`config.mk`:
```
export PLATFORM = ihp-sg13g2
export DESIGN_NAME = sb_path_sequencer
export DESIGN_NICKNAME = d
export VERILOG_FILES = /design/src/rtl/sb_path_sequencer.sv
export SDC_FILE = /design/constraint.sdc
export NUM_CORES = 1
export LEC_CHECK = 0
export CAP_MARGIN = 20
export CORE_MARGIN = 20
export CORE_UTILIZATION = 25
export CTS_CLUSTER_DIAMETER = 40
export DETAILED_ROUTE_END_ITERATION = 10
export DONT_BUFFER_PORTS = 1
export GPL_ROUTABILITY_DRIVEN = 0
export PLACE_DENSITY = 0.45
export RECOVER_POWER = 25
export SLEW_MARGIN = 25
export SYNTH_ARGS = -nofsm -noshare
export SYNTH_HDL_FRONTEND = slang
export SYNTH_SLANG_ARGS = --single-unit
export TNS_END_PERCENT = 100
```
`constraint.sdc`:
```
create_clock -name clk_50 -period 1.5 [get_ports clk_50]
set_input_delay 0.15 -clock clk_50 [delete_from_list [all_inputs] [get_ports clk_50]]
set_output_delay 0.15 -clock clk_50 [all_outputs]
set_load 0.005 [all_outputs]
```
`src/rtl/sb_path_sequencer.sv`:
```
// sb_path_sequencer: path-level controller between the line decoder and the
// motor driver. Confirms nodes from the decoder's turn code and executes the
// next manoeuvre (straight/left/right/halt) from a loaded path list.
// Optional build macro: SB_SEQ_TIMEOUT_EN enables the TURN watchdog (-> FAULT).
module sb_path_sequencer #(
    parameter int unsigned DEPTH         = 16,
    parameter int unsigned NODE_DEBOUNCE = 4,
    parameter int unsigned CROSS_CYCLES  = 5_000_000,
    parameter int unsigned TURN_MIN      = 10_000_000,
    parameter int unsigned TURN_TIMEOUT  = 100_000_000
) (
    input  logic                     clk_50,
    input  logic                     rst_n,
    input  logic [2:0]               line_cmd,
    input  logic                     path_wr_valid,
    output logic                     path_wr_ready,
    input  logic [1:0]               path_wr_data,
    input  logic                     path_clear,
    input  logic                     start,
    input  logic                     abort,
    output logic [2:0]               motor_cmd,
    output logic                     busy,
    output logic                     done,
    output logic                     fault,
    output logic [7:0]               node_count,
    output logic [$clog2(DEPTH):0]   path_count
);

    localparam int unsigned AW     = $clog2(DEPTH);
    localparam int unsigned CW     = AW + 1;
    localparam int unsigned DW     = $clog2(NODE_DEBOUNCE + 1);
    localparam int unsigned TMAX_A = (CROSS_CYCLES > TURN_MIN) ? CROSS_CYCLES : TURN_MIN;
    localparam int unsigned TMAX   = (TMAX_A > TURN_TIMEOUT) ? TMAX_A : TURN_TIMEOUT;
    localparam int unsigned TW     = $clog2(TMAX + 1);

    localparam logic [DW-1:0] DEB_LIM   = DW'(NODE_DEBOUNCE);
    localparam logic [TW-1:0] CROSS_LIM = TW'(CROSS_CYCLES);
    localparam logic [TW-1:0] TURN_LIM  = TW'(TURN_MIN);
`ifdef SB_SEQ_TIMEOUT_EN
    localparam logic [TW-1:0] TOUT_LIM  = TW'(TURN_TIMEOUT);
`endif

    localparam logic [2:0] CMD_STOP  = 3'b000;
    localparam logic [2:0] CMD_FWD   = 3'b001;
    localparam logic [2:0] CMD_LEFT  = 3'b010;
    localparam logic [2:0] CMD_RIGHT = 3'b011;

    localparam logic [1:0] ENT_STRAIGHT = 2'b00;
    localparam logic [1:0] ENT_RIGHT    = 2'b10;
    localparam logic [1:0] ENT_HALT     = 2'b11;

    typedef enum logic [2:0] {
        S_IDLE, S_FOLLOW, S_CROSS, S_TURN, S_DONE, S_FAULT
    } state_t;

    state_t         state, state_nxt;
    logic [CW-1:0]  rd_ptr, rd_ptr_nxt;
    logic [CW-1:0]  path_count_nxt;
    logic [7:0]     node_count_nxt;
    logic [DW-1:0]  deb_cnt, deb_cnt_nxt;
    logic [TW-1:0]  tmr, tmr_nxt, tmr_inc;
    logic [1:0]     entry, entry_nxt;
    logic [1:0]     head;
    logic           line_fwd;
    logic           wr_fire;
    logic [2:0]     motor_nxt;
    logic           busy_nxt, done_nxt;
`ifdef SB_SEQ_TIMEOUT_EN
    logic           fault_nxt;
`endif

    logic [1:0] path_mem [DEPTH];

    assign path_wr_ready = (state == S_IDLE) && (path_count < CW'(DEPTH));
    assign wr_fire       = path_wr_valid && path_wr_ready && !path_clear;
    assign head          = path_mem[rd_ptr[AW-1:0]];
    // undefined decoder codes (1xx) count as forward, including for reacquisition
    assign line_fwd      = (line_cmd == CMD_FWD) || line_cmd[2];
    assign tmr_inc       = tmr + TW'(1);

    // path list storage; contents survive runs, path_count defines validity
    always_ff @(posedge clk_50) begin
        if (wr_fire) begin
            path_mem[path_count[AW-1:0]] <= path_wr_data;
        end
    end

    // state register plus registered outputs and datapath
    always_ff @(posedge clk_50 or negedge rst_n) begin
        if (!rst_n) begin
            state      <= S_IDLE;
            rd_ptr     <= '0;
            path_count <= '0;
            node_count <= '0;
            deb_cnt    <= '0;
            tmr        <= '0;
            entry      <= '0;
            motor_cmd  <= CMD_STOP;
            busy       <= 1'b0;
            done       <= 1'b0;
        end else begin
            state      <= state_nxt;
            rd_ptr     <= rd_ptr_nxt;
            path_count <= path_count_nxt;
            node_count <= node_count_nxt;
            deb_cnt    <= deb_cnt_nxt;
            tmr        <= tmr_nxt;
            entry      <= entry_nxt;
            motor_cmd  <= motor_nxt;
            busy       <= busy_nxt;
            done       <= done_nxt;
        end
    end

`ifdef SB_SEQ_TIMEOUT_EN
    // fault flag register (watchdog build only)
    always_ff @(posedge clk_50 or negedge rst_n) begin
        if (!rst_n) begin
            fault <= 1'b0;
        end else begin
            fault <= fault_nxt;
        end
    end
`else
    assign fault = 1'b0;
`endif

    // next-state and datapath updates; abort overrides every transition
    always_comb begin
        state_nxt      = state;
        rd_ptr_nxt     = rd_ptr;
        node_count_nxt = node_count;
        deb_cnt_nxt    = '0;
        tmr_nxt        = '0;
        entry_nxt      = entry;
        path_count_nxt = path_count;

        if (state == S_IDLE) begin
            if (path_clear) begin
                path_count_nxt = '0;
            end else if (wr_fire) begin
                path_count_nxt = path_count + CW'(1);
            end
        end

        case (state)
            S_IDLE, S_DONE: begin
                if (start && (path_count != '0)) begin
                    state_nxt      = S_FOLLOW;
                    rd_ptr_nxt     = '0;
                    node_count_nxt = '0;
                end
            end
            S_FOLLOW: begin
                if (line_cmd == CMD_STOP) begin
                    if (deb_cnt + DW'(1) == DEB_LIM) begin
                        // node confirmed: count it and dispatch on this same edge
                        if (node_count != 8'hFF) begin
                            node_count_nxt = node_count + 8'd1;
                        end
                        if ((rd_ptr == path_count) || (head == ENT_HALT)) begin
                            state_nxt = S_DONE;
                        end else begin
                            state_nxt  = S_CROSS;
                            rd_ptr_nxt = rd_ptr + CW'(1);
                            entry_nxt  = head;
                        end
                    end else begin
                        deb_cnt_nxt = deb_cnt + DW'(1);
                    end
                end
            end
            S_CROSS: begin
                if (tmr_inc == CROSS_LIM) begin
                    state_nxt = (entry == ENT_STRAIGHT) ? S_FOLLOW : S_TURN;
                end else begin
                    tmr_nxt = tmr_inc;
                end
            end
            S_TURN: begin
                if ((tmr_inc >= TURN_LIM) && line_fwd) begin
                    state_nxt = S_FOLLOW;
`ifdef SB_SEQ_TIMEOUT_EN
                end else if (tmr_inc >= TOUT_LIM) begin
                    state_nxt = S_FAULT;
                end else begin
                    tmr_nxt = tmr_inc;
                end
`else
                end else begin
                    // saturate once the minimum is met; TURN may wait indefinitely
                    tmr_nxt = (tmr_inc >= TURN_LIM) ? TURN_LIM : tmr_inc;
                end
`endif
            end
            default: begin
                state_nxt = state;
            end
        endcase

        if (abort) begin
            state_nxt      = S_IDLE;
            rd_ptr_nxt     = rd_ptr;
            node_count_nxt = node_count;
            deb_cnt_nxt    = '0;
            tmr_nxt        = '0;
            entry_nxt      = entry;
        end
    end

    // output decode from the upcoming state so outputs change with the state
    always_comb begin
        motor_nxt = CMD_STOP;
        busy_nxt  = 1'b0;
        done_nxt  = 1'b0;
`ifdef SB_SEQ_TIMEOUT_EN
        fault_nxt = 1'b0;
`endif
        case (state_nxt)
            S_FOLLOW: begin
                motor_nxt = ((line_cmd == CMD_LEFT) || (line_cmd == CMD_RIGHT)) ? line_cmd : CMD_FWD;
                busy_nxt  = 1'b1;
            end
            S_CROSS: begin
                motor_nxt = CMD_FWD;
                busy_nxt  = 1'b1;
            end
            S_TURN: begin
                motor_nxt = (entry_nxt == ENT_RIGHT) ? CMD_RIGHT : CMD_LEFT;
                busy_nxt  = 1'b1;
            end
            S_DONE: begin
                done_nxt = 1'b1;
            end
`ifdef SB_SEQ_TIMEOUT_EN
            S_FAULT: begin
                fault_nxt = 1'b1;
            end
`endif
            default: begin
                motor_nxt = CMD_STOP;
            end
        endcase
    end

endmodule

```
======== After elaboration in Yosys (flattened, before gate mapping) ========
Memory sizes are Yosys's and may differ from the RTL's.
Cells that the tools add are included.
Widths: inputs -> output; s select.
operators by class
  bitwise operators ....................... 1
  reductions and logical operators ........ 20
  add/sub/neg operators ................... 5
  mux-type cells .......................... 42
  magnitude comparators ................... 2
  equal/unequal tests ..................... 22
operators with widths
  operator               count
  $mux 27                4
  $pmux 27 s2            1
  $mux 3                 12
  $mux 8                 4
  $mux 5                 6
  $add 27x1->27 const B  1
  $eq 27x23->1 const B   1
  $ge 27x24->1 const B   1
  $eq 3x2->1 const B     6
  $pmux 8 s2             1
  $mux 2                 6
  $pmux 3 s4             1
  $reduce_and 6->1       2
  $add 5x1->5 const B    2
  $ne 2x2->1 const B     5
  $pmux 5 s2             1
  $eq 3x1->1 const B     3
  $eq 3x3->1 const B     3
  $pmux 3 s3             1
  $add 8x1->8 const B    1
  $ne 8x8->1 const B     1
  $logic_not 3->1        2
  $eq 5x5->1             1
  $logic_and 1x1->1      5
  other kinds (13)       21
word-level totals
  flip-flop bits (word level) ............. 58
  RAM bits ................................ 32
  input port bits ......................... 11
  memories ................................ 1
memories
  memory    words  width  rd ports  clocked after memory_dff  write ports  line  RTL
  path_mem  16     2      1         0                         1            72    logic [1:0] path_mem [DEPTH];

======== Depth between registers and ports, before layout ========
Gate-level depths: netlist (run 1).
An unclocked memory read counts as a cell.
  word-level depth ........................ 11
  depth in mapped cells ................... 11
  mapped depth without buffers ............ 8

======== Worst setup path after synthesis (run 1) ========
Ideal clock, no wire load.
  path type ............................... register -> register
  start ................................... register rd_ptr[0]
  end ..................................... register motor_cmd[0]
  cell stages (with the launch flop) ...... 11
  setup time .............................. 0.118 ns
  path slack .............................. -0.110 ns
  data arrival time ....................... 1.492 ns
  clock period less this slack ............ 1.610 ns
  cell sequence ........................... dfrbpq_1 buf_2 buf_8 mux4_1 mux4_1 nand2_1 nand2_2 nor3_1 mux2_1 nand3b_1 and3_1
on the way
  word-level cells in the longest chain between the ends .. 11
RTL lines
  element                 line  RTL
  from (decl)             57    logic [CW-1:0] rd_ptr, rd_ptr_nxt;
  from (signal assigned)  103   rd_ptr <= rd_ptr_nxt;
  $mem_v2 16x2            n/a
  $eq 2x2->1              161   if ((rd_ptr == path_count) || (head == ENT_HALT)) begin
  $logic_or 1x1->1        161
  $mux 2                  161
  $mux 2                  156   if (deb_cnt + DW'(1) == DEB_LIM) begin
  $mux 2                  155   if (line_cmd == CMD_STOP) begin
  $mux 2                  146   case (state)
  $mux 2                  201   if (abort) begin
  $eq 2x2->1              229   motor_nxt = (entry_nxt == ENT_RIGHT) ? CMD_RIGHT : CMD_LEFT;
  $mux 1                  229
  $pmux 3 s3 *            219   case (state_nxt)
  net motor_nxt[0]        66    logic [2:0] motor_nxt;
  to (signal assigned)    109   motor_cmd <= motor_nxt;
  to (decl)               21    output logic [2:0] motor_cmd,
The timed path passes the listed nets; every way through them passes the cells marked *.
A chain may end at the register's enable or synchronous reset.

======== Worst setup path in the final report (run 1) ========
  start ................................... register tmr[13]
  end ..................................... register motor_cmd[0]
on the way
  word-level cells in the longest chain between the ends .. 8
RTL lines
  element                                   line  RTL
  from (decl)                               61    logic [TW-1:0] tmr, tmr_nxt, tmr_inc;
  from (signal assigned)                    107   tmr <= tmr_nxt;
  $add 27x1->27 *                           79    assign tmr_inc = tmr + TW'(1);
  $ge 27x24->1                              181   if ((tmr_inc >= TURN_LIM) && line_fwd) begin
  $logic_and 1x1->1                         181
  $mux 3                                    181
  $pmux 3 s4 *                              146
  $mux 3 *                                  201
  $eq 3x2->1 or $eq 3x1->1 (tied branches)  219
  $pmux 3 s3 *                              219
  net motor_nxt[0]                          66
Marks and branches as above.

==> results.md, run 1 <==
- Type of destination of the critical path: flop
- R2R Path Start: tmr[13]
- Synthesized area per cell: 17.63 um^2
- Most common cell on crit path: or4_1
- CTS tree: built
- Vias per cell: 5.935
- Clk pwr share: 0.338
- Critical path's top delay family: simple AND/OR/NAND/NOR gates
- Detailed-route wire length: 18140 um
- Hpwl dp: approximately 13000 um
- Internal: 5.667 mW
- Worst R2R Path Depth: 9
- Switching share of power: 0.1932
- Pre-CTS setup slack: -88.03 ps
- Hold Path Origin: abort
- Sequential share of power: 0.530
- First-pass GRT wire length: 27550 um
- Initial DRT Pass Iterations: 4
- Worst slew pin tran: 262.6 ps
- Clk slew on worst S/H paths: 30 ps
- Critical path depth: 9
- Power Dens Cells: 638.0 nW/um^2
- Cell count after synthesis: 504
- Crit share post-route: 1.062
- Post-place instance area: 9589 um^2
- Gr ovfl total: 0
- Max VDD drop: 0.009152 V
- CTS root buffer: buf_8
- Synth area leaders: dfrbpq_1, mux2_1, mux4_1, nor2_1, nand2_1
- Combinational share of power: 0.132
- Top-count cell post-synth: dfrbpq_1
- CP Class: flop to flop
- Buf/Inv on CP: 1
- Achievable frequency: 0.6280 GHz
- RSZ-0062 raised after global routing: true
- Non-filler cells, final: 665
- Worst skew pair latency: 300 ps
- # setup viols final: 25
- Most used DFF post-synth: dfrbpq_1
- Sequential area share after synthesis: 0.4907
- Clock Skew: 4.856 ps
- First DRT Iteration DRCs: 138
- Hold Vio Cnt, Final: 62
- Cts hold-fix bufs: 7
- Synth top area share: 0.4907
- Dpl cells: between 600 and 700
- Worst-path cell with the longest stage delay: or4_1
- Ports: 31
- H-tree Lvls: 4
- Nets: 671
- CTS buffer count: 17
- LEAKAGE: 1540 nW
- FF/Latch Area: about 4400 um^2
- Vias in the first global route: 4065
- Slew headroom: 0.8953
- Share of cells above drive strength 1: 0.1398
- Critical path cell sequence: nand4_1 > buf_4 > or4_1 > o21ai_1 > a22oi_1 > and2_2 > or4_1 > nand3b_1 > and3_1
- Well Taps: 0
- Critical path arrival: between 1500 and 2000 ps
- CTS sink cnt: 89
- Minimum clock period: 1592 ps
- Outcome: finished, violations left
- Post-synthesis sequential element count: 89
- Worst setup margin: -92.40 ps
- CP Launch Type: flop
- Die area: ~52000 um^2
- Synthesis Warnings: 1
- Wire length on Metal2: roughly 11000 um
- Crit-path max cell delay: 200 ps
- Vias post-DR: 3947
- Max-fanout violation count: 1
- Final Max Tran Viols: 0
- Starting Density: 0.2549
- Row cnt: 49
- Failing checks: hold timing, fanout limit, setup timing
- Die height: 228.5 um
- Setup TNS: -1327 ps
- Yosys cell types: 36
- Hold-critical path depth: 1
- Mapped Area: between 8000 and 9000 um^2
- Area of the multi-input gates: 4197 um^2
- Die W: 228.5 um
- Worst Hold Class: input pin to flop
- Design Area, Final: roughly 11000 um^2
- # fillers: about 2300
- WL/cell: approximately 27 um
- Most instantiated cells after synthesis: dfrbpq_1, nor2_1, nand2_1
- Crit-path max FO: 5
- Max_cap viols: 0
- DR WL Metal3: approximately 7300 um
- Longest Clk Path Bufs: 2
- Post-route ant nets: 0
- Core ar.: 34850 um^2
- Largest net degree at the start of global routing: slightly below 60
- Leading area contributor after synthesis: dfrbpq_1
- Tot GR Track Use: 0.04644
- Ant diodes: 0
- PortBufs: 0
- CP startpoint: tmr[13]
- WL Metal4: between 150 and 200 um
- WHS: -95.92 ps
- Drt drc: 0
- Crit path required time: 1680 ps
- Post-synthesis to final-layout area growth: 23.93%
- Psw: approximately 1.4 mW
- Antenna violations before repair: 0
==> worst reg2reg max path: cells and delay by family (launching register included) <==
family	cells	stage delay, ps
simple gates	6	850
buf+inv	1	130
compound gates	2	320
flops	1	180
==> routing by layer <==
layer   track usage  share of wire  up-vias
Metal4            0          0.011        0
Metal2       0.1211           0.58     1804
Metal1            -              -     2107
Metal3      0.07021           0.40       36
Metal5            0              0        -
==> placed cells by master (no fill, tap or decap), types with 7 or more instances in the layout <==
cell type / netlist / final
buf_16: 0 / 17
nor2_1: 49 / 40
o21ai_1: 28 / 28
tiehi: 1 / 32
mux2_1: 36 / 36
buf_8: 4 / 7
mux4_1: 10 / 10
a21oi_2: 2 / 7
and2_1: 9 / 8
nor2_2: 1 / 10
nand2b_1: 8 / 8
nand2_1: 46 / 40
nand4_1: 12 / 12
dfrbpq_1: 89 / 85
xnor2_1: 14 / 14
inv_1: 16 / 23
xor2_1: 18 / 18
nand2_2: 3 / 9
buf_1: 28 / 109
nand3_1: 26 / 26
dlygate4sd3_1: 0 / 7
nor3_1: 17 / 15
a21oi_1: 23 / 18
buf_2: 9 / 21
==> power by group through the flow <==
stage / sequential [mW] / clock (mW) / combinational, mW
6_report: 3.72 / 2.38 / 0.926
5_1_grt: 3.75 / 2.52 / 1.03
4_1_cts: 3.73 / 2.43 / 0.896
3_5_place_dp: 3.76 / 0 / 0.844
3_3_place_gp: 3.76 / 0 / 0.839
2_1_floorplan: 3.70 / 0 / 0.609
==> cell families after synthesis <==
group,count (synthesis),share of synthesized area
compound gates,62,0.06737
flops,89,0.4907
buf+inv,58,0.05412
mux,46,0.1164
xor+xnor,32,0.05228
other cells,2,0.001634
simple gates,215,0.2175
==> timing repair <==
action | CTS | global route
resized for setup | 14 | 40
setup buffers | 14 | 19
pin swaps | 12 | 26
endpoints found under the hold margin | 42 | 7
setup endpoints to repair | 26 | 67
==> stage by stage <==
stage                     total power [mW]  utilization
final                                7.026       0.3160
after global routing                 7.294       0.3160
after CTS                            7.051       0.3061
after detailed placement             4.603       0.2751
after global placement               4.596       0.2751
after floorplan                      4.307            -
==> cell type report <==
type	count	share of cell area
Clock inverter	7	0.003460
Sequential cell	89	0.3966
Clock buffer	17	0.06805
Tie cell	34	0.02241
Timing Repair Buffer	147	0.1204
Inverter	16	0.007909
Multi-Input combinational cell	355	0.3811
==> state kept, by name (all words and copies together) (netlist names) <==
register and flops:
path_mem 32, tmr 27, node_count 8, path_count 5, rd_ptr 5, deb_cnt 3
state 3, entry 2, motor_cmd 2, busy 1, done 1
==> final timing paths <==
kind,endpoint,slack (ps)
hold reg to reg,deb_cnt[2],280
setup reg to reg,motor_cmd[0],-90
max in group asynchronous,path_count[1],1500
setup / recovery,motor_cmd[0],-90
min in group asynchronous,tmr[4],-30
hold / removal,done,-100
Note: power is estimated with default switching activity, not from simulation.
==> run 2, diff against run 1 <==
ABC_AREA = 1   (was unset)
PLACE_DENSITY = 0.44   (was 0.45)
clock period = 1.58 ns   (was 1.5 ns; I/O delays follow)
==> run 2 against run 1 <==
- the flow still finishes with violations (hold timing, fanout limit, setup timing)
- die area shrank 3.7%
- register-to-register slack worse by 700 ps
- setup slack worse by 700 ps
- clock power is 2% lower
- first-iteration DRC count fell by 17%
- final area about the same
- synthesized area fell by 4.5%
- critical path depth grew 12
- highest routed layer unchanged
==> results.md, run 2 <==
- Synth area leaders: dfrbpq_1, nand2_1, nor2_1, inv_1, o21ai_1 (was dfrbpq_1, mux2_1, mux4_1, nor2_1, nand2_1)
- Sequential share of power: 0.517 (was 0.530)
- Max-fanout violation count: 1 (unchanged)
- Synthesized area per cell: 14.45 um^2 (was 17.63 um^2)
- Worst-path cell with the longest stage delay: dfrbpq_1 (was or4_1)
- Vias per cell: 5.424 (was 5.935)
- Wire length on Metal2: 10130 um (was 10610 um)
- Post-synthesis sequential element count: 89 (unchanged)
- Most common cell on crit path: nand3_1 (was or4_1)
- CTS sink cnt: 89 (unchanged)
- Vias in the first global route: 4494 (was 4065)
- Ports: 31 (unchanged)
- Xor/xnor share of the synthesized area: 0.02054 (was 0.05228)
- Detailed-route wire length: 18030 um (was 18140 um)
- WL Metal4: 326 um (was 194 um)
- Minimum clock period: 2375 ps (was 1592 ps)
- Combinational share of power: 0.145 (was 0.132)
- Drt drc: 0 (unchanged)
- Worst skew pair latency: 310 ps (was 300 ps)
- WHS: -26.57 ps (was -95.92 ps)
- Die area: 50270 um^2 (was 52220 um^2)
- Clk slew on worst S/H paths: 30 ps (about the same)
- Simple-gate share of the synthesized area: 0.2956 (was 0.2175)
- Post-place instance area: 9556 um^2 (was 9589 um^2)
- Nets: 796 (was 671)
- Type of destination of the critical path: flop (unchanged)
- Mapped Area: 8482 um^2 (was 8885 um^2)
- H-tree Lvls: 4 (unchanged)
- FF/Latch Area: 4367 um^2 (unchanged)
- Cell count after synthesis: 587 (was 504)
- Starting Density: 0.2543 (was 0.2549)
- CTS root buffer: buf_8 (unchanged)
- # setup viols final: 35 (was 25)
- Leading area contributor after synthesis: dfrbpq_1 (unchanged)
- Achievable frequency: 0.4211 GHz (was 0.6280 GHz)
- Power Dens Cells: 628.1 nW/um^2 (was 638.0 nW/um^2)
- CP startpoint: tmr[2] (was tmr[13])
- LEAKAGE: 1438 nW (was 1540 nW)
- Crit share post-route: 1.503 (was 1.062)
- Max_cap viols: 0 (unchanged)
- Area of the multi-input gates: 3807 um^2 (was 4197 um^2)
- Design Area, Final: 11020 um^2 (was 11010 um^2)
- Post-synthesis to final-layout area growth: 29.93% (was 23.93%)
- CTS buffer count: 17 (unchanged)
- Max layer used: Metal4 (unchanged)
- Ant diodes: 0 (unchanged)
- Share of cells above drive strength 1: 0.1366 (was 0.1398)
- First DRT Iteration DRCs: 115 (was 138)
- Synth top area share: 0.5140 (was 0.4907)
- Die height: 224.2 um (was 228.5 um)
- Outcome: finished, violations left (unchanged)
- Crit-path max FO: 3 (was 5)
- Most used DFF post-synth: dfrbpq_1 (unchanged)
- Slew headroom: 0.8446 (was 0.8953)
- Well Taps: 0 (unchanged)
- PortBufs: 0 (unchanged)
- Most common cell after layout, fill and taps aside: buf_1 (unchanged)
- Most instantiated cells after synthesis: nand2_1, dfrbpq_1, inv_1 (was dfrbpq_1, nor2_1, nand2_1)
- Proportion of synthesized area in mux cells: 0.004278 (was 0.1164)
- Die W: 224.2 um (was 228.5 um)
- Hold Vio Cnt, Final: 43 (was 62)
- Psw: 1.471 mW (was 1.358 mW)
- Setup TNS: -22920 ps (was -1327 ps)
- Antenna violations before repair: 0 (unchanged)
- Post-route ant nets: 0 (unchanged)
- Overall power: 6.922 mW (was 7.026 mW)
- Initial DRT Pass Iterations: 4 (unchanged)
- Gr ovfl total: 0 (unchanged)
- Failing checks: hold timing, fanout limit, setup timing (unchanged)
- # fillers: 2238 (was 2299)
- Max VDD drop: 0.01430 V (was 0.009152 V)
- Critical path cell sequence: inv_2 > nor3_2 > nand4_1 > nor3_2 > nand3_1 > nor3_2 > nand3_1 > buf_1 > xnor2_1 > nor2_2 > nand3_1 > nand2_1 > nand2_2 > nand2_2 > nand3_1 > buf_1 > inv_2 > a21oi_2 > buf_2 > buf_2 > nor2_2 (was nand4_1 > buf_4 > or4_1 > o21ai_1 > a22oi_1 > and2_2 > or4_1 > nand3b_1 > and3_1)
- Top-count cell post-synth: nand2_1 (was dfrbpq_1)
- Synthesis Warnings: 1 (unchanged)
- Flip-flop count of the largest register after layout: 32 (unchanged)
- RSZ-0062 raised after global routing: true (unchanged)
- Finished Core Util: 0.3304 (was 0.3160)
- WL/cell: 22.59 um (was 27.28 um)
- Row cnt: 48 (was 49)
- Buf/Inv on CP: 6 (was 1)
- Compound-gate portion of the synthesized area: 0.1043 (was 0.06737)
- Core ar.: 33360 um^2 (was 34850 um^2)
- Internal: 5.450 mW (was 5.667 mW)
- Vias post-DR: 4328 (was 3947)
- Tot GR Track Use: 0.04895 (was 0.04644)
- Yosys cell types: 28 (was 36)
- Critical path arrival: 2560 ps (was 1780 ps)
- Critical path's top delay family: simple AND/OR/NAND/NOR gates (unchanged)
- CTS tree: built (unchanged)
- Crit-path max cell delay: 190 ps (was 200 ps)
- Worst slew pin tran: 389.7 ps (was 262.6 ps)
- Switching share of power: 0.2125 (was 0.1932)
- CP Class: flop to flop (unchanged)
- Longest Clk Path Bufs: 2 (unchanged)
- Largest family of logic cells by synthesized area: simple AND/OR/NAND/NOR gates (unchanged)
- Most frequent cells in the layout: buf_1, nand2_1, dfrbpq_1 (was buf_1, dfrbpq_1, nand2_1, nor2_1, mux2_1)
- Worst setup margin: -794.5 ps (was -92.40 ps)
- Final Max Tran Viols: 0 (unchanged)
- CP Launch Type: flop (unchanged)
- First-pass GRT wire length: 28300 um (was 27550 um)
- Clock Skew: 13.28 ps (was 4.856 ps)
- DR WL Metal3: 7574 um (was 7334 um)
- Sequential area share after synthesis: 0.5140 (was 0.4907)
- R2R Path Start: tmr[2] (was tmr[13])
- Largest net degree at the start of global routing: 47 (was 58)
- Worst Hold Class: input pin to asynchronous set/reset pin (was input pin to flop)
- Hpwl dp: 13180 um (was 13150 um)
- Crit path required time: 1770 ps (was 1680 ps)
- Clk pwr share: 0.338 (about the same)
==> run 2: power groups by stage <==
| stage | Clock, mW | Sequential [mW] | Combinational [mW] |
|---|---|---|---|
| after floorplan | 0 | 3.55 | 0.593 |
| after global placement | 0 | 3.61 | 0.952 |
| after detailed placement | 0 | 3.61 | 0.963 |
| after CTS | 2.39 | 3.58 | 0.986 |
| after global routing | 2.48 | 3.61 | 1.11 |
| final | 2.34 | 3.58 | 1.00 |
==> run 2: cell type report <==
type	count	share of cell area
clock buffer	25	0.07326
clock inverter	7	0.003457
inverter	75	0.03820
multi-input combinational	408	0.3454
sequential	89	0.3963
tie	34	0.02239
timing repair buffer	160	0.1210
==> run 2: stage by stage <==
stage / cells / setup WS (ps) / hold slack [ps]
after floorplan: 619 / -645.5 / 241.9
after global placement: 722 / -651.8 / 225.3
after detailed placement: 722 / -757.3 / 224.6
after CTS: 786 / -727.9 / -102.2
after global routing: 798 / -1006 / 6.852
final: 798 / -794.5 / -26.57
==> run 2: path summary, 6_finish.rpt <==
path                                       to  slack, ps  depth (start not counted)
worst min register to register     deb_cnt[2]        270                          1
min in group clk_50             path_count[2]         20                          2
worst min-delay path                     done        -30                          0
worst max register to register        tmr[21]       -790                         21
max in group asynchronous              tmr[3]        910                          2
worst max-delay path                  tmr[21]       -790                         21
==> run 2: layer usage <==
layer / track usage / up-vias
Metal5: 0 / -
Metal1: - / 2359
Metal2: 0.1235 / 1913
Metal4: 0.0001742 / 0
Metal3: 0.07712 / 56
==> run 2: repair_timing <==
action | 4_1_cts | 5_1_grt
resized for setup | 31 | 30
hold buffers | 5 | 2
setup endpoints to repair | 36 | 69
setup buffers | 28 | 12
gates cloned | 0 | 0
pin swaps | 8 | 7
endpoints found under the hold margin | 20 | 8
==> run 2: cells by family (layout without fill, tap and decap cells) <==
family / after synthesis / in the layout
compound gates: 92 / 92
xor+xnor: 12 / 12
buf+inv: 88 / 267
flops: 89 / 89
mux: 2 / 2
other cells: 2 / 34
simple gates: 302 / 302
==> run 2: worst register-to-register path, stage by stage (launching register included) <==
cell and delay (ps):
dfrbpq_1 190, inv_2 40, nor3_2 120, nand4_1 180, nor3_2 150, nand3_1 160, nor3_2 110, nand3_1 150
buf_1 110, xnor2_1 120, nor2_2 100, nand3_1 100, nand2_1 60, nand2_2 60, nand2_2 40, nand3_1 140
buf_1 110, inv_2 30, a21oi_2 80, buf_2 110, buf_2 70, nor2_2 40
==> run 3, diff against run 2 <==
ABC_AREA = unset   (was 1)
==> run 3 against run 2 <==
- the flow finishes with violations (hold timing, fanout limit)
- non-clock buffer count shrank 70
- cell count shrank 24%
- die area grew 3.9%
- clock skew shrank 8.9 ps
- total power shrank 4.8%
- first-iteration DRC count grew 31%
- register-to-register slack gained 850 ps
==> results.md, run 3 (synthesized netlist as in run 1, its figures left out) <==
- Outcome: finished, violations left (unchanged)
- Failing checks: hold timing, fanout limit (was hold timing, fanout limit, setup timing)
- CP Class: flop to flop (unchanged)
- Max layer used: Metal4 (unchanged)
- Achievable frequency: 0.6551 GHz (was 0.4211 GHz)
- First-pass GRT wire length: 26960 um (was 28300 um)
- Worst slew pin tran: 247.7 ps (was 389.7 ps)
- First DRT Iteration DRCs: 151 (was 115)
- Die area: 52220 um^2 (was 50270 um^2)
- LEAKAGE: 1570 nW (was 1438 nW)
- Hpwl dp: 12730 um (was 13180 um)
- Row cnt: 49 (was 48)
- Core ar.: 34850 um^2 (was 33360 um^2)
- Gr ovfl total: 0 (unchanged)
- Minimum clock period: 1527 ps (was 2375 ps)
- # fillers: 2326 (was 2238)
- CTS sink cnt: 89 (unchanged)
- Type of destination of the critical path: flop (unchanged)
- Post-route ant nets: 0 (unchanged)
- Dpl cells: 564 (was 722)
- Vias post-DR: 3797 (was 4328)
- Non-filler cells, final: 608 (was 798)
- Worst-path cell with the longest stage delay: or4_1 (was dfrbpq_1)
- RSZ-0062 raised after global routing: true (unchanged)
- Die W: 228.5 um (was 224.2 um)
- Most common cell after layout, fill and taps aside: dfrbpq_1 (was buf_1)
- WL Metal4: 163 um (was 326 um)
- Slew headroom: 0.9012 (was 0.8446)
- Post-synthesis to final-layout area growth: 17.42% (was 29.93%)
- CTS root buffer: buf_8 (unchanged)
- Detailed-route wire length: 17280 um (was 18030 um)
- Flip-flop count of the largest register after layout: 32 (unchanged)
- Overall power: 6.588 mW (was 6.922 mW)
- Ant diodes: 0 (unchanged)
- Antenna violations before repair: 0 (unchanged)
- WL/cell: 28.41 um (was 22.59 um)
- Max-fanout violation count: 1 (unchanged)
- WHS: -27.67 ps (was -26.57 ps)
- Die height: 228.5 um (was 224.2 um)
- Hold Vio Cnt, Final: 57 (was 43)
- CTS buffer count: 17 (unchanged)
- Vias per cell: 6.245 (was 5.424)
- Crit share post-route: 0.9661 (was 1.503)
- Crit path required time: 1760 ps (was 1770 ps)
- Tot GR Track Use: 0.04586 (was 0.04895)
- Wire length on Metal2: 9882 um (was 10130 um)
- Crit-path max cell delay: 230 ps (was 190 ps)
- Share of cells above drive strength 1: 0.1086 (was 0.1366)
- H-tree Lvls: 4 (unchanged)
- # setup viols final: 0 (was 35)
- Clk slew on worst S/H paths: 30 ps (about the same)
- Worst R2R Path Depth: 9 (was 21)
- Worst skew pair latency: 300 ps (was 310 ps)
- Nets: 614 (was 796)
- Critical path arrival: 1710 ps (was 2560 ps)
- Initial DRT Pass Iterations: 4 (unchanged)
- Largest net degree at the start of global routing: 58 (was 47)
- Worst Hold Class: input pin to asynchronous set/reset pin (unchanged)
- Worst setup margin: 53.48 ps (was -794.5 ps)
- Max VDD drop: 0.03009 V (was 0.01430 V)
- Vias in the first global route: 3997 (was 4494)
- Crit-path max FO: 5 (was 3)
- PortBufs: 0 (unchanged)
- Critical path cell sequence: nand4_1 > buf_2 > or4_1 > o21ai_1 > a22oi_1 > nand2b_2 > a21oi_2 > nand3b_1 > and3_1 (was inv_2 > nor3_2 > nand4_1 > nor3_2 > nand3_1 > nor3_2 > nand3_1 > buf_1 > xnor2_1 > nor2_2 > nand3_1 > nand2_1 > nand2_2 > nand2_2 > nand3_1 > buf_1 > inv_2 > a21oi_2 > buf_2 > buf_2 > nor2_2)
- Critical path's top delay family: simple AND/OR/NAND/NOR gates (unchanged)
- Pre-CTS setup slack: 15.73 ps (was -757.3 ps)
- Max_cap viols: 0 (unchanged)
- Clock Skew: 4.419 ps (was 13.28 ps)
- Critical path depth: 9 (was 21)
- CTS tree: built (unchanged)
- Drt drc: 0 (unchanged)
- Well Taps: 0 (unchanged)
- Power Dens Cells: 631.5 nW/um^2 (was 628.1 nW/um^2)
- DR WL Metal3: 7230 um (was 7574 um)
- Final Max Tran Viols: 0 (unchanged)
- Finished Core Util: 0.2994 (was 0.3304)
- Longest Clk Path Bufs: 2 (unchanged)
- Most frequent cells in the layout: dfrbpq_1, buf_1, nor2_1 (was buf_1, nand2_1, dfrbpq_1)
- Ports: 31 (unchanged)
- CP Launch Type: flop (unchanged)
- Buf/Inv on CP: 1 (was 6)
- Starting Density: 0.2549 (was 0.2543)
-- run 3: cell count changes in the layout (fill, tap and decap cells not counted), moves of 17 or more --
| cell | previous run | this run |
|---|---|---|
| inv_1 | 77 | 23 |
| buf_1 | 141 | 68 |
| nand2_1 | 105 | 44 |
| nor2_2 | 21 | 2 |
| mux2_1 | 2 | 36 |
| o21ai_1 | 45 | 28 |
-- run 3: cell type report --
cell class | count | area (um^2) | share of cell area
inverter | 16 | 87.09 | 0.008348
multi-input combinational | 355 | 4110 | 0.3939
timing repair buffer | 90 | 825.6 | 0.07913
clock buffer | 17 | 749.3 | 0.07183
sequential | 89 | 4376 | 0.4195
tie | 34 | 246.8 | 0.02365
clock inverter | 7 | 38.10 | 0.003652
-- run 3: per-stage QoR --
stage	area, um^2	setup TNS, ps
after floorplan	9125	0
after global placement	9286	-6.610
after detailed placement	9286	0
after CTS	10190	0
after global routing	10430	-624.5
final	10430	0
-- run 3: final timing paths --
path / startpoint / end / slack, ps
min: rst_n / tmr[11] / -30
min reg2reg: deb_cnt[0] / deb_cnt[0] / 270
max: tmr[11] / motor_cmd[0] / 50
max in group asynchronous: rst_n / entry[1] / 1570
max reg2reg: tmr[11] / motor_cmd[0] / 50
min in group clk_50: line_cmd[2] / motor_cmd[1] / 30
-- run 3: what timing repair did --
| item | CTS | global route |
|---|---|---|
| setup buffers | 3 | 9 |
| endpoints found under the hold margin | 43 | 0 |
| pin swaps | 2 | 23 |
| hold buffers | 5 | 0 |
| resized for setup | 2 | 32 |
| endpoints found under the setup margin | 3 | 34 |
-- run 3: report_power, final --
part	switching, mW	total (mW)	internal, mW
Sequential	0.121	3.54	3.42
Combinational	0.416	0.778	0.363
Clock	0.736	2.27	1.53
Total	1.27	6.59	5.31
-- run 3: per-layer routing --
| layer | global-route usage | vias to the layer above |
|---|---|---|
| Metal5 | 0 | - |
| Metal4 | 0 | 0 |
| Metal3 | 0.07055 | 28 |
| Metal2 | 0.1181 | 1782 |
| Metal1 | - | 1987 |
